File: src/rtl/fir_pkg.sv
// Shared constants, state encoding and counter helper for the FIR window front end.
package fir_pkg;

    localparam int TAPS     = 10;
    localparam int DW       = 4;
    localparam int FILT_LAT = 2;
    localparam int Y_W      = 11;
    localparam int CNT_W    = 4;

    typedef enum logic [1:0] {
        FILL  = 2'd0,
        RUN   = 2'd1,
        DRAIN = 2'd2
    } state_e;

    // Increment that sticks at lim instead of wrapping.
    function automatic logic [CNT_W-1:0] sat_inc(input logic [CNT_W-1:0] v,
                                                 input logic [CNT_W-1:0] lim);
        logic [CNT_W-1:0] r;
        if (v >= lim) begin
            r = lim;
        end else begin
            r = v + 4'd1;
        end
        return r;
    endfunction

endpackage

File: src/rtl/fir_valid_delay.sv
// LAT-stage shift register that carries a valid strobe alongside a pipelined datapath.
module fir_valid_delay #(
    parameter int LAT = 2
) (
    input  logic clk,
    input  logic reset,
    input  logic in_valid,
    output logic out_valid
);

    logic [LAT-1:0] pipe_q;
    logic [LAT-1:0] pipe_d;

    // Shift the strobe one stage per cycle.
    always_comb begin
        pipe_d    = pipe_q;
        pipe_d[0] = in_valid;
        for (int i = 1; i < LAT; i++) begin
            pipe_d[i] = pipe_q[i-1];
        end
    end

    // Pipeline register, cleared by async reset.
    always_ff @(posedge clk or posedge reset) begin
        if (reset) begin
            pipe_q <= {LAT{1'b0}};
        end else begin
            pipe_q <= pipe_d;
        end
    end

    assign out_valid = pipe_q[LAT-1];

endmodule

File: src/rtl/fir_window_feeder.sv
// Serial-to-parallel tap delay line with window strobe, decimation and flush/drain
// for the 10-tap parallel FIR datapath.
module fir_window_feeder
    import fir_pkg::*;
#(
    parameter int DECIM = 1
) (
    input  logic          clk,
    input  logic          reset,
    input  logic          s_valid,
    input  logic [DW-1:0] s_data,
    output logic          s_ready,
    input  logic          flush,
    output logic [DW-1:0] x_0,
    output logic [DW-1:0] x_1,
    output logic [DW-1:0] x_2,
    output logic [DW-1:0] x_3,
    output logic [DW-1:0] x_4,
    output logic [DW-1:0] x_5,
    output logic [DW-1:0] x_6,
    output logic [DW-1:0] x_7,
    output logic [DW-1:0] x_8,
    output logic [DW-1:0] x_9,
    output logic          win_valid,
    output logic          y_valid,
    output logic [3:0]    fill_cnt
);

    localparam int DCW = (DECIM > 1) ? $clog2(DECIM) : 1;
    localparam int DRW = (FILT_LAT > 1) ? $clog2(FILT_LAT) : 1;
    localparam logic [DCW-1:0]   DECIM_LAST = DCW'(DECIM - 1);
    localparam logic [DCW-1:0]   DECIM_ONE  = DCW'(1);
    localparam logic [DRW-1:0]   DRAIN_LOAD = DRW'(FILT_LAT - 1);
    localparam logic [DRW-1:0]   DRAIN_ONE  = DRW'(1);
    localparam logic [CNT_W-1:0] TAPS_CNT   = CNT_W'(TAPS);

    state_e           state_q, state_d;
    logic [DW-1:0]    x_q [TAPS];
    logic [DW-1:0]    x_d [TAPS];
    logic             win_valid_q, win_valid_d;
    logic [CNT_W-1:0] fill_cnt_q, fill_cnt_d;
    logic [DCW-1:0]   decim_cnt_q, decim_cnt_d;
    logic [DRW-1:0]   drain_cnt_q, drain_cnt_d;
    logic             accept_s;

    assign s_ready  = (state_q != DRAIN) && !flush;
    assign accept_s = s_valid && s_ready;

    // Next-state, delay-line shift and window strobe generation.
    always_comb begin
        state_d     = state_q;
        x_d         = x_q;
        win_valid_d = 1'b0;
        fill_cnt_d  = fill_cnt_q;
        decim_cnt_d = decim_cnt_q;
        drain_cnt_d = drain_cnt_q;
        if (flush) begin
            // Flush overrides everything, including a flush already draining.
            state_d     = DRAIN;
            fill_cnt_d  = {CNT_W{1'b0}};
            decim_cnt_d = {DCW{1'b0}};
            drain_cnt_d = DRAIN_LOAD;
            for (int k = 0; k < TAPS; k++) begin
                x_d[k] = {DW{1'b0}};
            end
        end else begin
            if (accept_s) begin
                x_d[0] = s_data;
                for (int k = 1; k < TAPS; k++) begin
                    x_d[k] = x_q[k-1];
                end
            end else begin
                x_d = x_q;
            end
            case (state_q)
                FILL: begin
                    if (accept_s) begin
                        fill_cnt_d = sat_inc(fill_cnt_q, TAPS_CNT);
                        if (fill_cnt_q == (TAPS_CNT - 4'd1)) begin
                            state_d     = RUN;
                            decim_cnt_d = {DCW{1'b0}};
                            win_valid_d = 1'b1;
                        end else begin
                            state_d = FILL;
                        end
                    end else begin
                        state_d = FILL;
                    end
                end
                RUN: begin
                    if (accept_s) begin
                        if (decim_cnt_q == DECIM_LAST) begin
                            decim_cnt_d = {DCW{1'b0}};
                            win_valid_d = 1'b1;
                        end else begin
                            decim_cnt_d = decim_cnt_q + DECIM_ONE;
                        end
                    end else begin
                        decim_cnt_d = decim_cnt_q;
                    end
                end
                DRAIN: begin
                    if (drain_cnt_q == {DRW{1'b0}}) begin
                        state_d = FILL;
                    end else begin
                        drain_cnt_d = drain_cnt_q - DRAIN_ONE;
                    end
                end
                default: begin
                    state_d = FILL;
                end
            endcase
        end
    end

    // State and datapath registers.
    always_ff @(posedge clk or posedge reset) begin
        if (reset) begin
            state_q     <= FILL;
            win_valid_q <= 1'b0;
            fill_cnt_q  <= {CNT_W{1'b0}};
            decim_cnt_q <= {DCW{1'b0}};
            drain_cnt_q <= {DRW{1'b0}};
            for (int k = 0; k < TAPS; k++) begin
                x_q[k] <= {DW{1'b0}};
            end
        end else begin
            state_q     <= state_d;
            win_valid_q <= win_valid_d;
            fill_cnt_q  <= fill_cnt_d;
            decim_cnt_q <= decim_cnt_d;
            drain_cnt_q <= drain_cnt_d;
            x_q         <= x_d;
        end
    end

    fir_valid_delay #(
        .LAT(FILT_LAT)
    ) u_valid_delay (
        .clk      (clk),
        .reset    (reset),
        .in_valid (win_valid_q),
        .out_valid(y_valid)
    );

    assign win_valid = win_valid_q;
    assign fill_cnt  = fill_cnt_q;
    assign x_0 = x_q[0];
    assign x_1 = x_q[1];
    assign x_2 = x_q[2];
    assign x_3 = x_q[3];
    assign x_4 = x_q[4];
    assign x_5 = x_q[5];
    assign x_6 = x_q[6];
    assign x_7 = x_q[7];
    assign x_8 = x_q[8];
    assign x_9 = x_q[9];

endmodule

File: config.mk
export PLATFORM = ihp-sg13g2
export DESIGN_NAME = fir_window_feeder
export DESIGN_NICKNAME = d
export VERILOG_FILES = /design/src/rtl/fir_pkg.sv /design/src/rtl/fir_valid_delay.sv /design/src/rtl/fir_window_feeder.sv
export SDC_FILE = /design/constraint.sdc
export NUM_CORES = 1
export LEC_CHECK = 0
export ABC_AREA = 1
export BUFFER_PORTS_ARGS = -buffer_cell sg13g2_buf_2
export CORE_MARGIN = 35
export CORE_UTILIZATION = 45
export CTS_CLUSTER_SIZE = 6
export DETAILED_ROUTE_END_ITERATION = 8
export PLACE_DENSITY_LB_ADDON = 0.2
export SETUP_SLACK_MARGIN = 0.15
export SKIP_CTS_REPAIR_TIMING = 1
export SLEW_MARGIN = 10
export SYNTH_ARGS = -nofsm -noshare
export SYNTH_HDL_FRONTEND = slang
export SYNTH_SLANG_ARGS = --single-unit
File: constraint.sdc
create_clock -name clk -period 3.1 [get_ports clk]
set_input_delay 0.465 -clock clk [delete_from_list [all_inputs] [get_ports clk]]
set_output_delay 0.465 -clock clk [all_outputs]
set_load 0.005 [all_outputs]
### Word-level counts from Yosys, hierarchy flattened

Cells that the tools add are included.
W data, S select, Z words.

* bits of input ports: 8
* bits in registers: 51

* eq/ne operators: 9
* order comparisons: 1
* mux-type cells: 26
* $add $sub $neg: 3
* reduce and logical (&&, ||, !) cells: 11

Operator list (number)
* $mux W40: 2
* $mux W4: 4
* $mux W1: 14
* $ne A3 B3 Y1 const B: 4
* $mux W2: 3
* $pmux W2 S3: 1
* $reduce_bool A2 Y1: 3
* $add A4 B1 Y4 const B: 1
* $eq A4 B4 Y1 const B: 1
* $ge A4 B4 Y1 const B: 1
* $ne A2 B2 Y1 const B: 2
* $pmux W1 S2: 2
* $reduce_and A2 Y1: 2
* $reduce_and A4 Y1: 1
* $reduce_bool A3 Y1: 1
* $eq A2 B1 Y1 const B: 1
* $eq A2 B2 Y1 const B: 1
* $logic_and A1 B1 Y1: 2
* $logic_not A2 Y1: 1
* $add A1 B1 Y1 const B: 1
* $logic_not A1 Y1: 1
* $sub A1 B1 Y1 const B: 1

### Depth between registers and ports, before layout

Gate-level depths: netlist of run 1.

* word-level depth: 6
* mapped depth: 7
* gate-level depth less buffers: 6

### Modules after synthesis

A second synthesis of run 1 with hierarchy kept.

* cells, all modules: 229
* area total of the unflattened synthesis: 3895.5 um2

Modules (own cells, without submodules)
* fir_window_feeder: cells each 226, times used 1, area each 3790.3 um2, sequential area each 2351.5 um2
* fir_valid_delay: cells each 3, times used 1, area each 105.2 um2, sequential area each 98.0 um2

### Worst setup path before layout of run 1

Ideal clock, no wire load.

* path type: input -> output
* start: input flush
* end: output s_ready
* arrival: 524 ps
* path slack: 2111 ps
* stages on the path: 1
* buffers on the path: 0
* cells stage by stage: nor2_1

* longest elaborated chain between the ends: 2

RTL lines
* from (decl): RTL line fir_window_feeder.sv:13 `input logic flush,`
* $logic_not A1 Y1: RTL line fir_window_feeder.sv:46 `assign s_ready = (state_q != DRAIN) && !flush;`
* $logic_and A1 B1 Y1: RTL line fir_window_feeder.sv:46
* to (decl): RTL line fir_window_feeder.sv:12 `output logic s_ready,`

Every way passes these cells.

### Final worst setup path of run 1

* start: register state_q[0]
* end: output s_ready

* longest elaborated chain between the ends: 2

RTL lines
* from (decl): RTL line fir_window_feeder.sv:37 `state_e state_q, state_d;`
* from (signal assigned): RTL line fir_window_feeder.sv:128 `state_q <= state_d;`
* $ne A2 B2 Y1: RTL line fir_window_feeder.sv:46
* $logic_and A1 B1 Y1: RTL line fir_window_feeder.sv:46

Every way passes these cells.

==> reports/qor.json, run 1 <==
{
  "run_status": {"value": "completed"},
  "cp_max_fo": {"value": 4},
  "synth_area_leaders": {"value": "sg13g2_dfrbpq_1 62%, sg13g2_o21ai_1 10%, sg13g2_nand2_2 6.1%, sg13g2_nand2_1 5.9%, sg13g2_inv_1 4.5%"},
  "maxCapViolations": {"value": 0},
  "total_power": {"value": 1.183, "unit": "mW"},
  "area_growth": {"value": 14.03, "unit": "%"},
  "boundaryPins": {"value": 55},
  "crit_arrival": {"value": 0.75, "unit": "ns"},
  "placement_rows": {"value": 24},
  "finish.net_count": {"value": 296},
  "avgSynthCellArea": {"value": 18.41, "unit": "µm²"},
  "start_kind": {"value": "flip-flop"},
  "detail_route.wirelength": {"value": 7517, "unit": "µm"},
  "final_layout_size_suffix_gt1_share": {"value": 31.85, "unit": "%"},
  "clock-root-buffer": {"value": "sg13g2_buf_4"},
  "buffers_from_clock_root_to_sink_at_most": {"value": 2},
  "critical_path_required": {"value": 2.63, "unit": "ns"},
  "grt_pass1_wl": {"value": 11510, "unit": "µm"},
  "crit_type": {"value": "reg -> out"},
  "final_hold_viol_count": {"value": 0},
  "ys_seq_elements": {"value": 50},
  "synth_fp_nets": {"value": 223},
  "via_count_of_the_first_global_routing_pass": {"value": 1719},
  "synth_sequential_area_ratio": {"value": 61.90, "unit": "%"},
  "crit_chain": {"value": "inv_4 -> nand2_2 -> inv_2 -> nor2_1 -> buf_2"},
  "fanout_violations": {"value": 0},
  "dieHeight": {"value": 163.8, "unit": "µm"},
  "grt_max_degree": {"value": 9},
  "clock_tree_from_tritoncts": {"value": "built"},
  "max_slew_margin": {"value": 90.49, "unit": "%"},
  "power.density_cell_area": {"value": 262.2, "unit": "nW/µm²"},
  "yosysWarningCount": {"value": 1},
  "layout_min_cycle_time": {"value": 1.210, "unit": "ns"},
  "clock_tree.htree_level_count": {"value": 3},
  "antenna_cell_count": {"value": 0},
  "hold_path.class": {"value": "reg -> reg"},
  "initial_core_utilization": {"value": 46.60, "unit": "%"},
  "tot_gr_track_use": {"value": 3.961, "unit": "%"},
  "final_core_utilization": {"value": 53.14, "unit": "%"},
  "detailedRoute.firstPassIterationCount": {"value": 4},
  "detailroute.via_count": {"value": 1530},
  "ys_types": {"value": 19},
  "finalClockSkew": {"value": 0.003683, "unit": "ns"},
  "drtIter0Drc": {"value": 72},
  "number_of_buffers_inserted_during_clock_tree_synthesis": {"value": 9},
  "netlist.top_cell.by_area": {"value": "sg13g2_dfrbpq_1"},
  "clock.fmax": {"value": 826.1, "unit": "MHz"},
  "portBuffers": {"value": 54},
  "nWellTaps": {"value": 0},
  "via_per_inst": {"value": 5.240},
  "clk_pin_slew_worst_paths": {"value": 0.05, "unit": "ns"},
  "wire_per_inst": {"value": 25.74, "unit": "µm"},
  "syn_area": {"value": 3957, "unit": "µm²"},
  "dp_hpwl": {"value": 6054, "unit": "µm"},
  "antenna_violations_before_repair": {"value": 0},
  "place_congestion": {"value": 0.5051},
  "cts_sinks": {"value": 50},
  "grt_setup_unrepaired": {"value": "no"},
  "leakage": {"value": 265.7, "unit": "nW"},
  "placeableCoreArea": {"value": 8491, "unit": "µm²"},
  "post_synth_inst_count": {"value": 215},
  "tightest_slew": {"value": 0.2386, "unit": "ns"},
  "overall_overflow_remaining_after_global_route": {"value": 0},
  "floorplan.die.width": {"value": 163.8, "unit": "µm"},
  "cp-end-kind": {"value": "output port"},
  "setup_viol_count_final": {"value": 0},
  "max_slew_violations": {"value": 0},
  "drt.antenna.violating_nets": {"value": 0},
  "r2r_setup_slack": {"value": 2.01, "unit": "ns"},
  "synth_top_area_share": {"value": 61.90, "unit": "%"},
  "drt_drc_violations_left": {"value": 0},
  "total_die_area": {"value": 26820, "unit": "µm²"},
  "crit_path_top_delay_cell": {"value": "sg13g2_dfrbpq_1"},
  "insertion_delay": {"value": 0.23, "unit": "ns"},
  "timing.critical_path.slowest_cell_delay": {"value": 0.24, "unit": "ns"},
  "timing.final.crit_share": {"value": 39.05, "unit": "%"},
  "irDropWorstVdd": {"value": 2.192, "unit": "mV"},
  "totalNegativeSetupSlack": {"value": 0, "unit": "ns"}
}
-- kinds of logic (layout without fill, tap and decap cells) --
group | count (synthesis) | after routing | share of synthesized area (%)
and+or+nand+nor | 71 | 71 | 15.91
AOI/OAI and AO/OA | 48 | 48 | 11.14
DFF | 50 | 50 | 61.90
buffers and inverters | 46 | 123 | 11.05
-- worst max-delay path, delay by kind of cell, from the launching register on --
kind | cells | cell delay [ns]
buf+inv | 3 | 0.17
simple gates | 2 | 0.09
flops | 1 | 0.24
-- cells in the mapped netlist --
master	count
sg13g2_dfrbpq_1	50
sg13g2_o21ai_1	45
sg13g2_inv_1	33
sg13g2_nand2_1	32
sg13g2_nand2_2	22
sg13g2_nand3_1	8
sg13g2_buf_8	4
sg13g2_inv_2	3
sg13g2_nor2_1	3
sg13g2_a21oi_1	2
sg13g2_buf_16	2
sg13g2_buf_4	2
sg13g2_inv_4	2
sg13g2_nor2b_1	2
sg13g2_a21oi_2	1
sg13g2_nand2b_1	1
sg13g2_nor2_2	1
sg13g2_nor3_1	1
sg13g2_nor3_2	1
-- power breakdown --
part           internal (mW)  switching [mW]
combinational         0.0139          0.0335
sequential             0.876         0.00433
clock                  0.113           0.142
-- sequential cells by signal, indices dropped and copies added (netlist names) --
name	count
state_q	2
x_3	4
x_5	4
x_7	4
x_0	4
x_8	4
drain_cnt_q	1
fill_cnt	4
u_valid_delay.pipe_q	2
x_1	4
x_6	4
x_4	4
x_2	4
win_valid	1
x_9	4
-- cell usage in the layout, fill, tap and decap left out, drive strengths merged --
cell type / count
nor3: 2
nor2b: 2
nand3: 8
nand2: 54
inv: 44
buf: 79
nor2: 4
dfrbpq: 50
o21ai: 45
nand2b: 1
a21oi: 3
-- final cells by class --
type | instances | area [µm²]
inverters | 38 | 223.2
fillers | 505 | 3979
flip-flops and latches | 50 | 2449
clock buffers | 9 | 130.6
repair buffers | 70 | 606.0
clock inverters | 6 | 32.66
multi-input cells | 119 | 1071
-- through the flow --
step | hold slack (ns) | area, µm² | cells | setup WS [ns]
after floorplan | 0.1836 | 3957 | 215 | 1.553
after global placement | 0.1897 | 4349 | 277 | 1.747
after detailed placement | 0.1951 | 4349 | 277 | 1.706
after CTS | 0.2078 | 4512 | 292 | 1.875
after global routing | 0.2129 | 4512 | 292 | 1.821
final | 0.2032 | 4512 | 292 | 1.890
-- path summary, 6_finish.rpt --
| kind | endpoint | cells past startpoint | start |
|---|---|---|---|
| worst max-delay path | s_ready | 5 | state_q[0] |
| worst min-delay path | u_valid_delay.pipe_q[1] | 0 | u_valid_delay.pipe_q[0] |
| worst max register to register | x_4[0] | 6 | state_q[0] |
| worst min register to register | u_valid_delay.pipe_q[1] | 0 | u_valid_delay.pipe_q[0] |
| max in group asynchronous | x_3[1] | 4 | reset |
| min in group asynchronous | x_9[2] | 2 | reset |
-- layer usage --
| metal | share of wire, % | vias up | wire (µm) | GRT usage [%] |
|---|---|---|---|---|
| Metal5 | 0 | - | 0 | 0 |
| Metal4 | 0 | 0 | 0 | 0 |
| Metal3 | 47 | 0 | 3547 | 6.712 |
| Metal2 | 53 | 666 | 3969 | 9.404 |
| Metal1 | - | 864 | - | - |
Power figures use the tool's default switching activity.
==> inputs of run 2 (changes only) <==
Clock period 3.1 ns to 1 ns, I/O delays scaled along.
==> run 2 against run 1 <==
Net effect:
- worst hold slack worse by 0.13 ns
- sequential power increased to 3.1 times the previous value
- critical endpoint is now x_3[2]
- largest power group unchanged
- sequential share of layout area shrank 4.3 points
==> reports/qor.json, run 2 (synthesis results as in run 1) <==
{
  "drt_drc_violations_left": {"value": 0, "change": "unchanged"},
  "instances_no_fill": {"value": 307, "change": "+5.1%"},
  "antenna_cell_count": {"value": 0, "change": "unchanged"},
  "detailedRoute.firstPassIterationCount": {"value": 4, "change": "unchanged"},
  "clk_pin_slew_worst_paths": {"value": 0.05, "unit": "ns", "change": "about the same"},
  "worstReg2RegStart": {"value": "state_q[0]"},
  "final_core_utilization": {"value": 57.80, "unit": "%", "change": "+4.7 points"},
  "boundaryPins": {"value": 55, "change": "unchanged"},
  "fanout_violations": {"value": 0, "change": "unchanged"},
  "timing.critical_path.slowest_cell_delay": {"value": 0.21, "unit": "ns", "change": "-0.03 ns"},
  "place_congestion": {"value": 0.5057, "change": "+0.12%"},
  "layout_commonest_cell": {"value": "sg13g2_buf_2"},
  "timing.critical_path.buf_inv": {"value": 3, "change": "unchanged"},
  "min-delay-start": {"value": "s_data[1]"},
  "multiInputGateArea": {"value": 1085, "unit": "µm²", "change": "+1.4%"},
  "final_layout_size_suffix_gt1_share": {"value": 38.76, "unit": "%", "change": "+6.9 points"},
  "area_growth": {"value": 24.03, "unit": "%"},
  "postLayoutSetupSlackWorst": {"value": 0.1418, "unit": "ns", "change": "-1.748 ns"},
  "hold_path.class": {"value": "in -> reg"},
  "hold-path-cell-count": {"value": 3, "change": "+3"},
  "clock.fmax": {"value": 1165, "unit": "MHz"},
  "timing.final.crit_share": {"value": 85.82, "unit": "%"},
  "place_worst_setup_slack": {"value": 0.08565, "unit": "ns", "change": "-1.620 ns"},
  "wire_per_inst": {"value": 25.97, "unit": "µm", "change": "+0.88%"},
  "totalNegativeSetupSlack": {"value": 0, "unit": "ns", "change": "unchanged"},
  "crit_arrival": {"value": 0.97, "unit": "ns", "change": "+0.22 ns"},
  "dieHeight": {"value": 163.8, "unit": "µm", "change": "unchanged"},
  "seq_area": {"value": 2453, "unit": "µm²", "change": "+0.15%"},
  "portBuffers": {"value": 54, "change": "unchanged"},
  "setup_viol_count_final": {"value": 0, "change": "unchanged"},
  "place_inst": {"value": 283, "change": "+2.2%"},
  "antenna_violations_before_repair": {"value": 0, "change": "unchanged"},
  "via_count_of_the_first_global_routing_pass": {"value": 1628, "change": "-5.3%"},
  "leakage": {"value": 252.3, "unit": "nW", "change": "-5.1%"},
  "crit_chain": {"value": "inv_4 -> a21oi_2 -> nor2_2 -> buf_8 -> buf_16 -> nand2_1 -> o21ai_1"},
  "final.fill_count": {"value": 475, "change": "-5.9%"},
  "critical_path_required": {"value": 1.11, "unit": "ns", "change": "-1.52 ns"},
  "max_slew_margin": {"value": 91.83, "unit": "%", "change": "+1.3 points"},
  "clock_tree_from_tritoncts": {"value": "built"},
  "irDropWorstVdd": {"value": 5.096, "unit": "mV", "change": "+130%"},
  "clock_tree.htree_level_count": {"value": 3, "change": "unchanged"},
  "layout_min_cycle_time": {"value": 0.8582, "unit": "ns"},
  "power.density_cell_area": {"value": 765.1, "unit": "nW/µm²", "change": "+190%"},
  "cp-end-kind": {"value": "flip-flop"},
  "finish.net_count": {"value": 311, "change": "+5.1%"},
  "clock-root-buffer": {"value": "sg13g2_buf_4"},
  "buffers_from_clock_root_to_sink_at_most": {"value": 2, "change": "unchanged"},
  "final_hold_viol_count": {"value": 0, "change": "unchanged"},
  "grt_max_degree": {"value": 9, "change": "unchanged"},
  "overall_overflow_remaining_after_global_route": {"value": 0, "change": "unchanged"},
  "crit_path_top_delay_cell": {"value": "sg13g2_dfrbpq_2"},
  "critical-path-top-delay-family": {"value": "buffers and inverters"},
  "placement_rows": {"value": 24, "change": "unchanged"},
  "drtIter0Drc": {"value": 72, "change": "unchanged"},
  "start_kind": {"value": "flip-flop"},
  "maxCapViolations": {"value": 0, "change": "unchanged"},
  "r2r-end": {"value": "x_3[2]"},
  "r2r_setup_slack": {"value": 0.14, "unit": "ns", "change": "-1.87 ns"},
  "cp_max_fo": {"value": 7, "change": "+3"},
  "finalClockSkew": {"value": 0.003826, "unit": "ns", "change": "+0.0001432 ns"},
  "max_slew_violations": {"value": 0, "change": "unchanged"},
  "grt_pass1_wl": {"value": 11370, "unit": "µm", "change": "-1.3%"},
  "initial_core_utilization": {"value": 46.60, "unit": "%", "change": "unchanged"},
  "placeableCoreArea": {"value": 8491, "unit": "µm²", "change": "unchanged"},
  "floorplan.die.width": {"value": 163.8, "unit": "µm", "change": "unchanged"},
  "worst_hold_path.endpoint": {"value": "x_0[1]"},
  "via_per_inst": {"value": 5.280, "change": "+0.77%"},
  "detailroute.via_count": {"value": 1621, "change": "+5.9%"},
  "detail_route.wirelength": {"value": 7973, "unit": "µm", "change": "+6.1%"},
  "tightest_slew": {"value": 0.2048, "unit": "ns", "change": "-0.03373 ns"},
  "layout_common_cells": {"value": "59 x sg13g2_buf_2, 48 x sg13g2_dfrbpq_1, 45 x sg13g2_o21ai_1, 38 x sg13g2_inv_1, 29 x sg13g2_nand2_1"},
  "nWellTaps": {"value": 0, "change": "unchanged"},
  "dp_hpwl": {"value": 6220, "unit": "µm", "change": "+2.7%"},
  "insertion_delay": {"value": 0.24, "unit": "ns", "change": "about the same"},
  "tot_gr_track_use": {"value": 4.009, "unit": "%", "change": "+0.048 points"},
  "crit_type": {"value": "reg -> reg"},
  "total_power": {"value": 3.755, "unit": "mW", "change": "+220%"},
  "total_die_area": {"value": 26820, "unit": "µm²", "change": "unchanged"},
  "ff2ff_path_depth": {"value": 7, "change": "+1"},
  "grt_setup_unrepaired": {"value": "yes"},
  "cts_sinks": {"value": 50, "change": "unchanged"},
  "number_of_buffers_inserted_during_clock_tree_synthesis": {"value": 9, "change": "unchanged"},
  "run_status": {"value": "completed"},
  "drt.antenna.violating_nets": {"value": 0, "change": "unchanged"}
}
[run 2: per-layer routing]
layer   track usage [%]  up-vias  wire length (µm)
Metal1                -      900                 -
Metal4                0        0                30
Metal3            6.344       12              3553
Metal2            10.09      709              4389
Metal5                0        -                 0
[run 2: worst max-delay path by stage]
stage                           from     endpoint  slack [ns]  cells after the start
final                     state_q[0]       x_3[2]        0.14                      7
after global routing      state_q[0]      s_ready         0.1                      5
after CTS                 state_q[0]      s_ready        0.04                      5
after detailed placement  state_q[0]       x_4[2]        0.09                      7
after global placement    state_q[1]       x_7[0]        0.12                      6
after floorplan                reset  drain_cnt_q        0.21                      1
[run 2: worst register-to-register path, stage by stage (launching register included)]
cell	delay, ns
sg13g2_dfrbpq_2	0.21
sg13g2_inv_4	0.03
sg13g2_a21oi_2	0.07
sg13g2_nor2_2	0.13
sg13g2_buf_8	0.13
sg13g2_buf_16	0.08
sg13g2_nand2_1	0.05
sg13g2_o21ai_1	0.04
[run 2: layout make-up]
| type | count | area share (%) |
|---|---|---|
| timing repair buffer | 85 | 19.93 |
| multi-input combinational | 119 | 22.11 |
| clock buffer | 9 | 2.662 |
| clock inverter | 6 | 0.6654 |
| sequential | 50 | 49.98 |
| inverter | 38 | 4.658 |
[run 2: stage by stage]
step                      hold WS (ns)  cell area (µm²)
after floorplan                 0.1836             3959
after global placement          0.1856             4516
after detailed placement        0.1853             4516
after CTS                      0.06055             4679
after global routing           0.06202             4908
final                          0.07685             4908
[run 2: report_power, final]
part | internal (mW) | switching (mW) | total (mW)
clock network | 0.350 | 0.439 | 0.789
registers | 2.72 | 0.0139 | 2.73
logic | 0.113 | 0.122 | 0.235
==> inputs of run 3 (changes only) <==
Settings changed: CORE_UTILIZATION 45 to 40, SETUP_SLACK_MARGIN 0.15 to 0.1.
==> run 3 against run 2 <==
Net effect:
- global-route usage fell by 0.21 points
- register-to-register slack improved by 0.02 ns
- final area fell by 4.2%
- cell count fell by 2.3%
- combinational power fell by 21%
- critical path type is now reg -> out
- clock skew rose by 0.00098 ns
- routed wire length fell by 1.7%
- sequential share of layout area rose by 2.2 points
- die area rose by 7.1%
- sequential power barely moved
- worst hold slack improved by 0.0063 ns
==> reports/qor.json, run 3 (synthesis results as in run 1) <==
{
  "grt_max_degree": {"value": 9, "change": "unchanged"},
  "nWellTaps": {"value": 0, "change": "unchanged"},
  "r2r-end": {"value": "state_q[0]"},
  "dp_hpwl": {"value": 6241, "unit": "µm", "change": "+0.33%"},
  "insertion_delay": {"value": 0.23, "unit": "ns", "change": "about the same"},
  "number_of_buffers_inserted_during_clock_tree_synthesis": {"value": 9, "change": "unchanged"},
  "run_status": {"value": "completed"},
  "via_count_of_the_first_global_routing_pass": {"value": 1759, "change": "+8.0%"},
  "clock_tree.htree_level_count": {"value": 3, "change": "unchanged"},
  "cp-end-kind": {"value": "output port"},
  "antenna_cell_count": {"value": 0, "change": "unchanged"},
  "boundaryPins": {"value": 55, "change": "unchanged"},
  "layout_common_cells": {"value": "61 x sg13g2_buf_2, 48 x sg13g2_dfrbpq_1, 45 x sg13g2_o21ai_1, 38 x sg13g2_inv_1, 32 x sg13g2_nand2_1"},
  "timing.critical_path.buf_inv": {"value": 3, "change": "unchanged"},
  "finish.net_count": {"value": 304, "change": "-2.3%"},
  "clock.fmax": {"value": 1150, "unit": "MHz", "change": "-1.3%"},
  "max_slew_violations": {"value": 0, "change": "unchanged"},
  "detailed_place.area": {"value": 4496, "unit": "µm²", "change": "-0.44%"},
  "clk_pin_slew_worst_paths": {"value": 0.05, "unit": "ns", "change": "about the same"},
  "critical-path-top-delay-family": {"value": "flip-flops"},
  "dr_wl_metal3": {"value": 3755, "unit": "µm", "change": "+5.7%"},
  "postLayoutSetupSlackWorst": {"value": 0.1301, "unit": "ns", "change": "-0.01163 ns"},
  "r2r_setup_slack": {"value": 0.16, "unit": "ns", "change": "+0.02 ns"},
  "crit_path_top_delay_cell": {"value": "sg13g2_dfrbpq_2"},
  "layout_min_cycle_time": {"value": 0.8699, "unit": "ns", "change": "+0.01163 ns"},
  "antenna_violations_before_repair": {"value": 0, "change": "unchanged"},
  "grt_pass1_wl": {"value": 11930, "unit": "µm", "change": "+4.9%"},
  "detail_route.wirelength": {"value": 7841, "unit": "µm", "change": "-1.7%"},
  "tightest_slew": {"value": 0.1814, "unit": "ns", "change": "-0.02345 ns"},
  "area_growth": {"value": 18.80, "unit": "%"},
  "grt_setup_unrepaired": {"value": "yes"},
  "cp_max_fo": {"value": 3, "change": "-4"},
  "drt-metal2-wl": {"value": 4046, "unit": "µm", "change": "-7.8%"},
  "buffers_from_clock_root_to_sink_at_most": {"value": 2, "change": "unchanged"},
  "setup_viol_count_final": {"value": 0, "change": "unchanged"},
  "drt.antenna.violating_nets": {"value": 0, "change": "unchanged"},
  "placeableCoreArea": {"value": 9390, "unit": "µm²", "change": "+11%"},
  "final_layout_size_suffix_gt1_share": {"value": 37.00, "unit": "%", "change": "-1.8 points"},
  "placement_rows": {"value": 25, "change": "+4.2%"},
  "start_kind": {"value": "flip-flop"},
  "crit_chain": {"value": "inv_4 -> nand2_2 -> inv_2 -> nor2_1 -> buf_2"},
  "hold-path-cell-count": {"value": 3, "change": "unchanged"},
  "worst_hold_path.endpoint": {"value": "x_0[1]"},
  "dieHeight": {"value": 169.5, "unit": "µm", "change": "+3.5%"},
  "drtIter0Drc": {"value": 51, "change": "-29%"},
  "floorplan.die.width": {"value": 169.5, "unit": "µm", "change": "+3.5%"},
  "final_cell_area_excluding_filler_cells": {"value": 4701, "unit": "µm²", "change": "-4.2%"},
  "layout_commonest_cell": {"value": "sg13g2_buf_2"},
  "leakage": {"value": 315.3, "unit": "nW", "change": "+25%"},
  "total_die_area": {"value": 28720, "unit": "µm²", "change": "+7.1%"},
  "detailroute.via_count": {"value": 1563, "change": "-3.6%"},
  "cts_sinks": {"value": 50, "change": "unchanged"},
  "wire_per_inst": {"value": 26.14, "unit": "µm", "change": "+0.64%"},
  "place_congestion": {"value": 0.5037, "change": "-0.40%"},
  "fanout_violations": {"value": 0, "change": "unchanged"},
  "place_worst_setup_slack": {"value": 0.1095, "unit": "ns", "change": "+0.02387 ns"},
  "portBuffers": {"value": 54, "change": "unchanged"},
  "tot_gr_track_use": {"value": 3.799, "unit": "%", "change": "-0.21 points"},
  "clock-root-buffer": {"value": "sg13g2_buf_4"},
  "crit_type": {"value": "reg -> out"},
  "clock_tree_from_tritoncts": {"value": "built"},
  "critical_path_required": {"value": 0.85, "unit": "ns", "change": "-0.26 ns"},
  "maxCapViolations": {"value": 0, "change": "unchanged"},
  "initial_core_utilization": {"value": 42.14, "unit": "%", "change": "-4.5 points"},
  "ff2ff_path_depth": {"value": 4, "change": "-3"},
  "max_slew_margin": {"value": 92.77, "unit": "%", "change": "+0.94 points"},
  "timing.critical_path.slowest_cell_delay": {"value": 0.21, "unit": "ns", "change": "about the same"},
  "power.density_cell_area": {"value": 787.7, "unit": "nW/µm²", "change": "+3.0%"},
  "min-delay-start": {"value": "s_data[1]"},
  "final_hold_viol_count": {"value": 0, "change": "unchanged"},
  "totalNegativeSetupSlack": {"value": 0, "unit": "ns", "change": "unchanged"},
  "drt_drc_violations_left": {"value": 0, "change": "unchanged"},
  "via_per_inst": {"value": 5.210, "change": "-1.3%"},
  "hold_path.class": {"value": "in -> reg"},
  "routed-wl-metal4": {"value": 39, "unit": "µm", "change": "+30%"},
  "finalClockSkew": {"value": 0.004801, "unit": "ns", "change": "+0.0009755 ns"},
  "overall_overflow_remaining_after_global_route": {"value": 0, "change": "unchanged"},
  "crit_arrival": {"value": 0.72, "unit": "ns", "change": "-0.25 ns"},
  "final.hold.worst_slack": {"value": 0.08319, "unit": "ns", "change": "+0.006339 ns"},
  "timing.final.crit_share": {"value": 86.99, "unit": "%", "change": "+1.2 points"},
  "worstReg2RegStart": {"value": "state_q[0]"},
  "irDropWorstVdd": {"value": 5.205, "unit": "mV", "change": "+2.1%"},
  "detailedRoute.firstPassIterationCount": {"value": 4, "change": "unchanged"}
}
run 3: changes by cell type in the layout (fill, tap and decap cells not counted), moves of 2 or more:
cell | before | now
sg13g2_buf_1 | 12 | 9
sg13g2_buf_16 | 2 | 0
sg13g2_buf_2 | 59 | 61
sg13g2_buf_8 | 10 | 6
sg13g2_nand2_1 | 29 | 32
sg13g2_nand2_2 | 25 | 22
run 3: worst max-delay path by stage:
stage	start	endpoint	slack [ns]	depth (start not counted)
3_3_place_gp	state_q[0]	x_0[3]	0.14	7
2_1_floorplan	reset	drain_cnt_q	0.21	1
3_5_place_dp	state_q[0]	x_4[2]	0.11	7
4_1_cts	state_q[0]	s_ready	0.07	5
5_1_grt	state_q[0]	state_q[0]	0.06	4
6_report	state_q[0]	s_ready	0.13	5
run 3: routing by layer:
metal	GRT usage (%)	share of wire, %	vias to the layer above
Metal1	-	-	875
Metal2	8.858	52	683
Metal3	6.560	48	5
Metal4	0	0.50	0
Metal5	0	0	-
run 3: power breakdown:
part           total [mW]  internal [mW]  switching (mW)
combinational       0.185         0.0742           0.111
clock               0.787          0.350           0.437
sequential           2.73           2.72          0.0140
run 3: final cells by class:
class | instances | area, µm²
Inverter | 38 | 225.0
Multi-Input combinational cell | 119 | 1071
Fill cell | 557 | 4688
Timing Repair Buffer | 78 | 789.3
Sequential cell | 50 | 2453
Clock buffer | 9 | 130.6
Clock inverter | 6 | 32.66
run 3: through the flow:
step                      power, mW  cells  util [%]
after detailed placement      2.950    284     47.88
final                         3.703    300     50.07
after global placement        2.949    284     47.88
after CTS                     3.733    299     49.62
after global routing          3.823    300     50.07
after floorplan               2.890    215         -
run 3: worst register-to-register path, stage by stage (launching register included):
cell and delay (ns):
sg13g2_dfrbpq_2 0.21, sg13g2_buf_1 0.08, sg13g2_nor3_1 0.17, sg13g2_nand2_1 0.14, sg13g2_o21ai_1 0.11
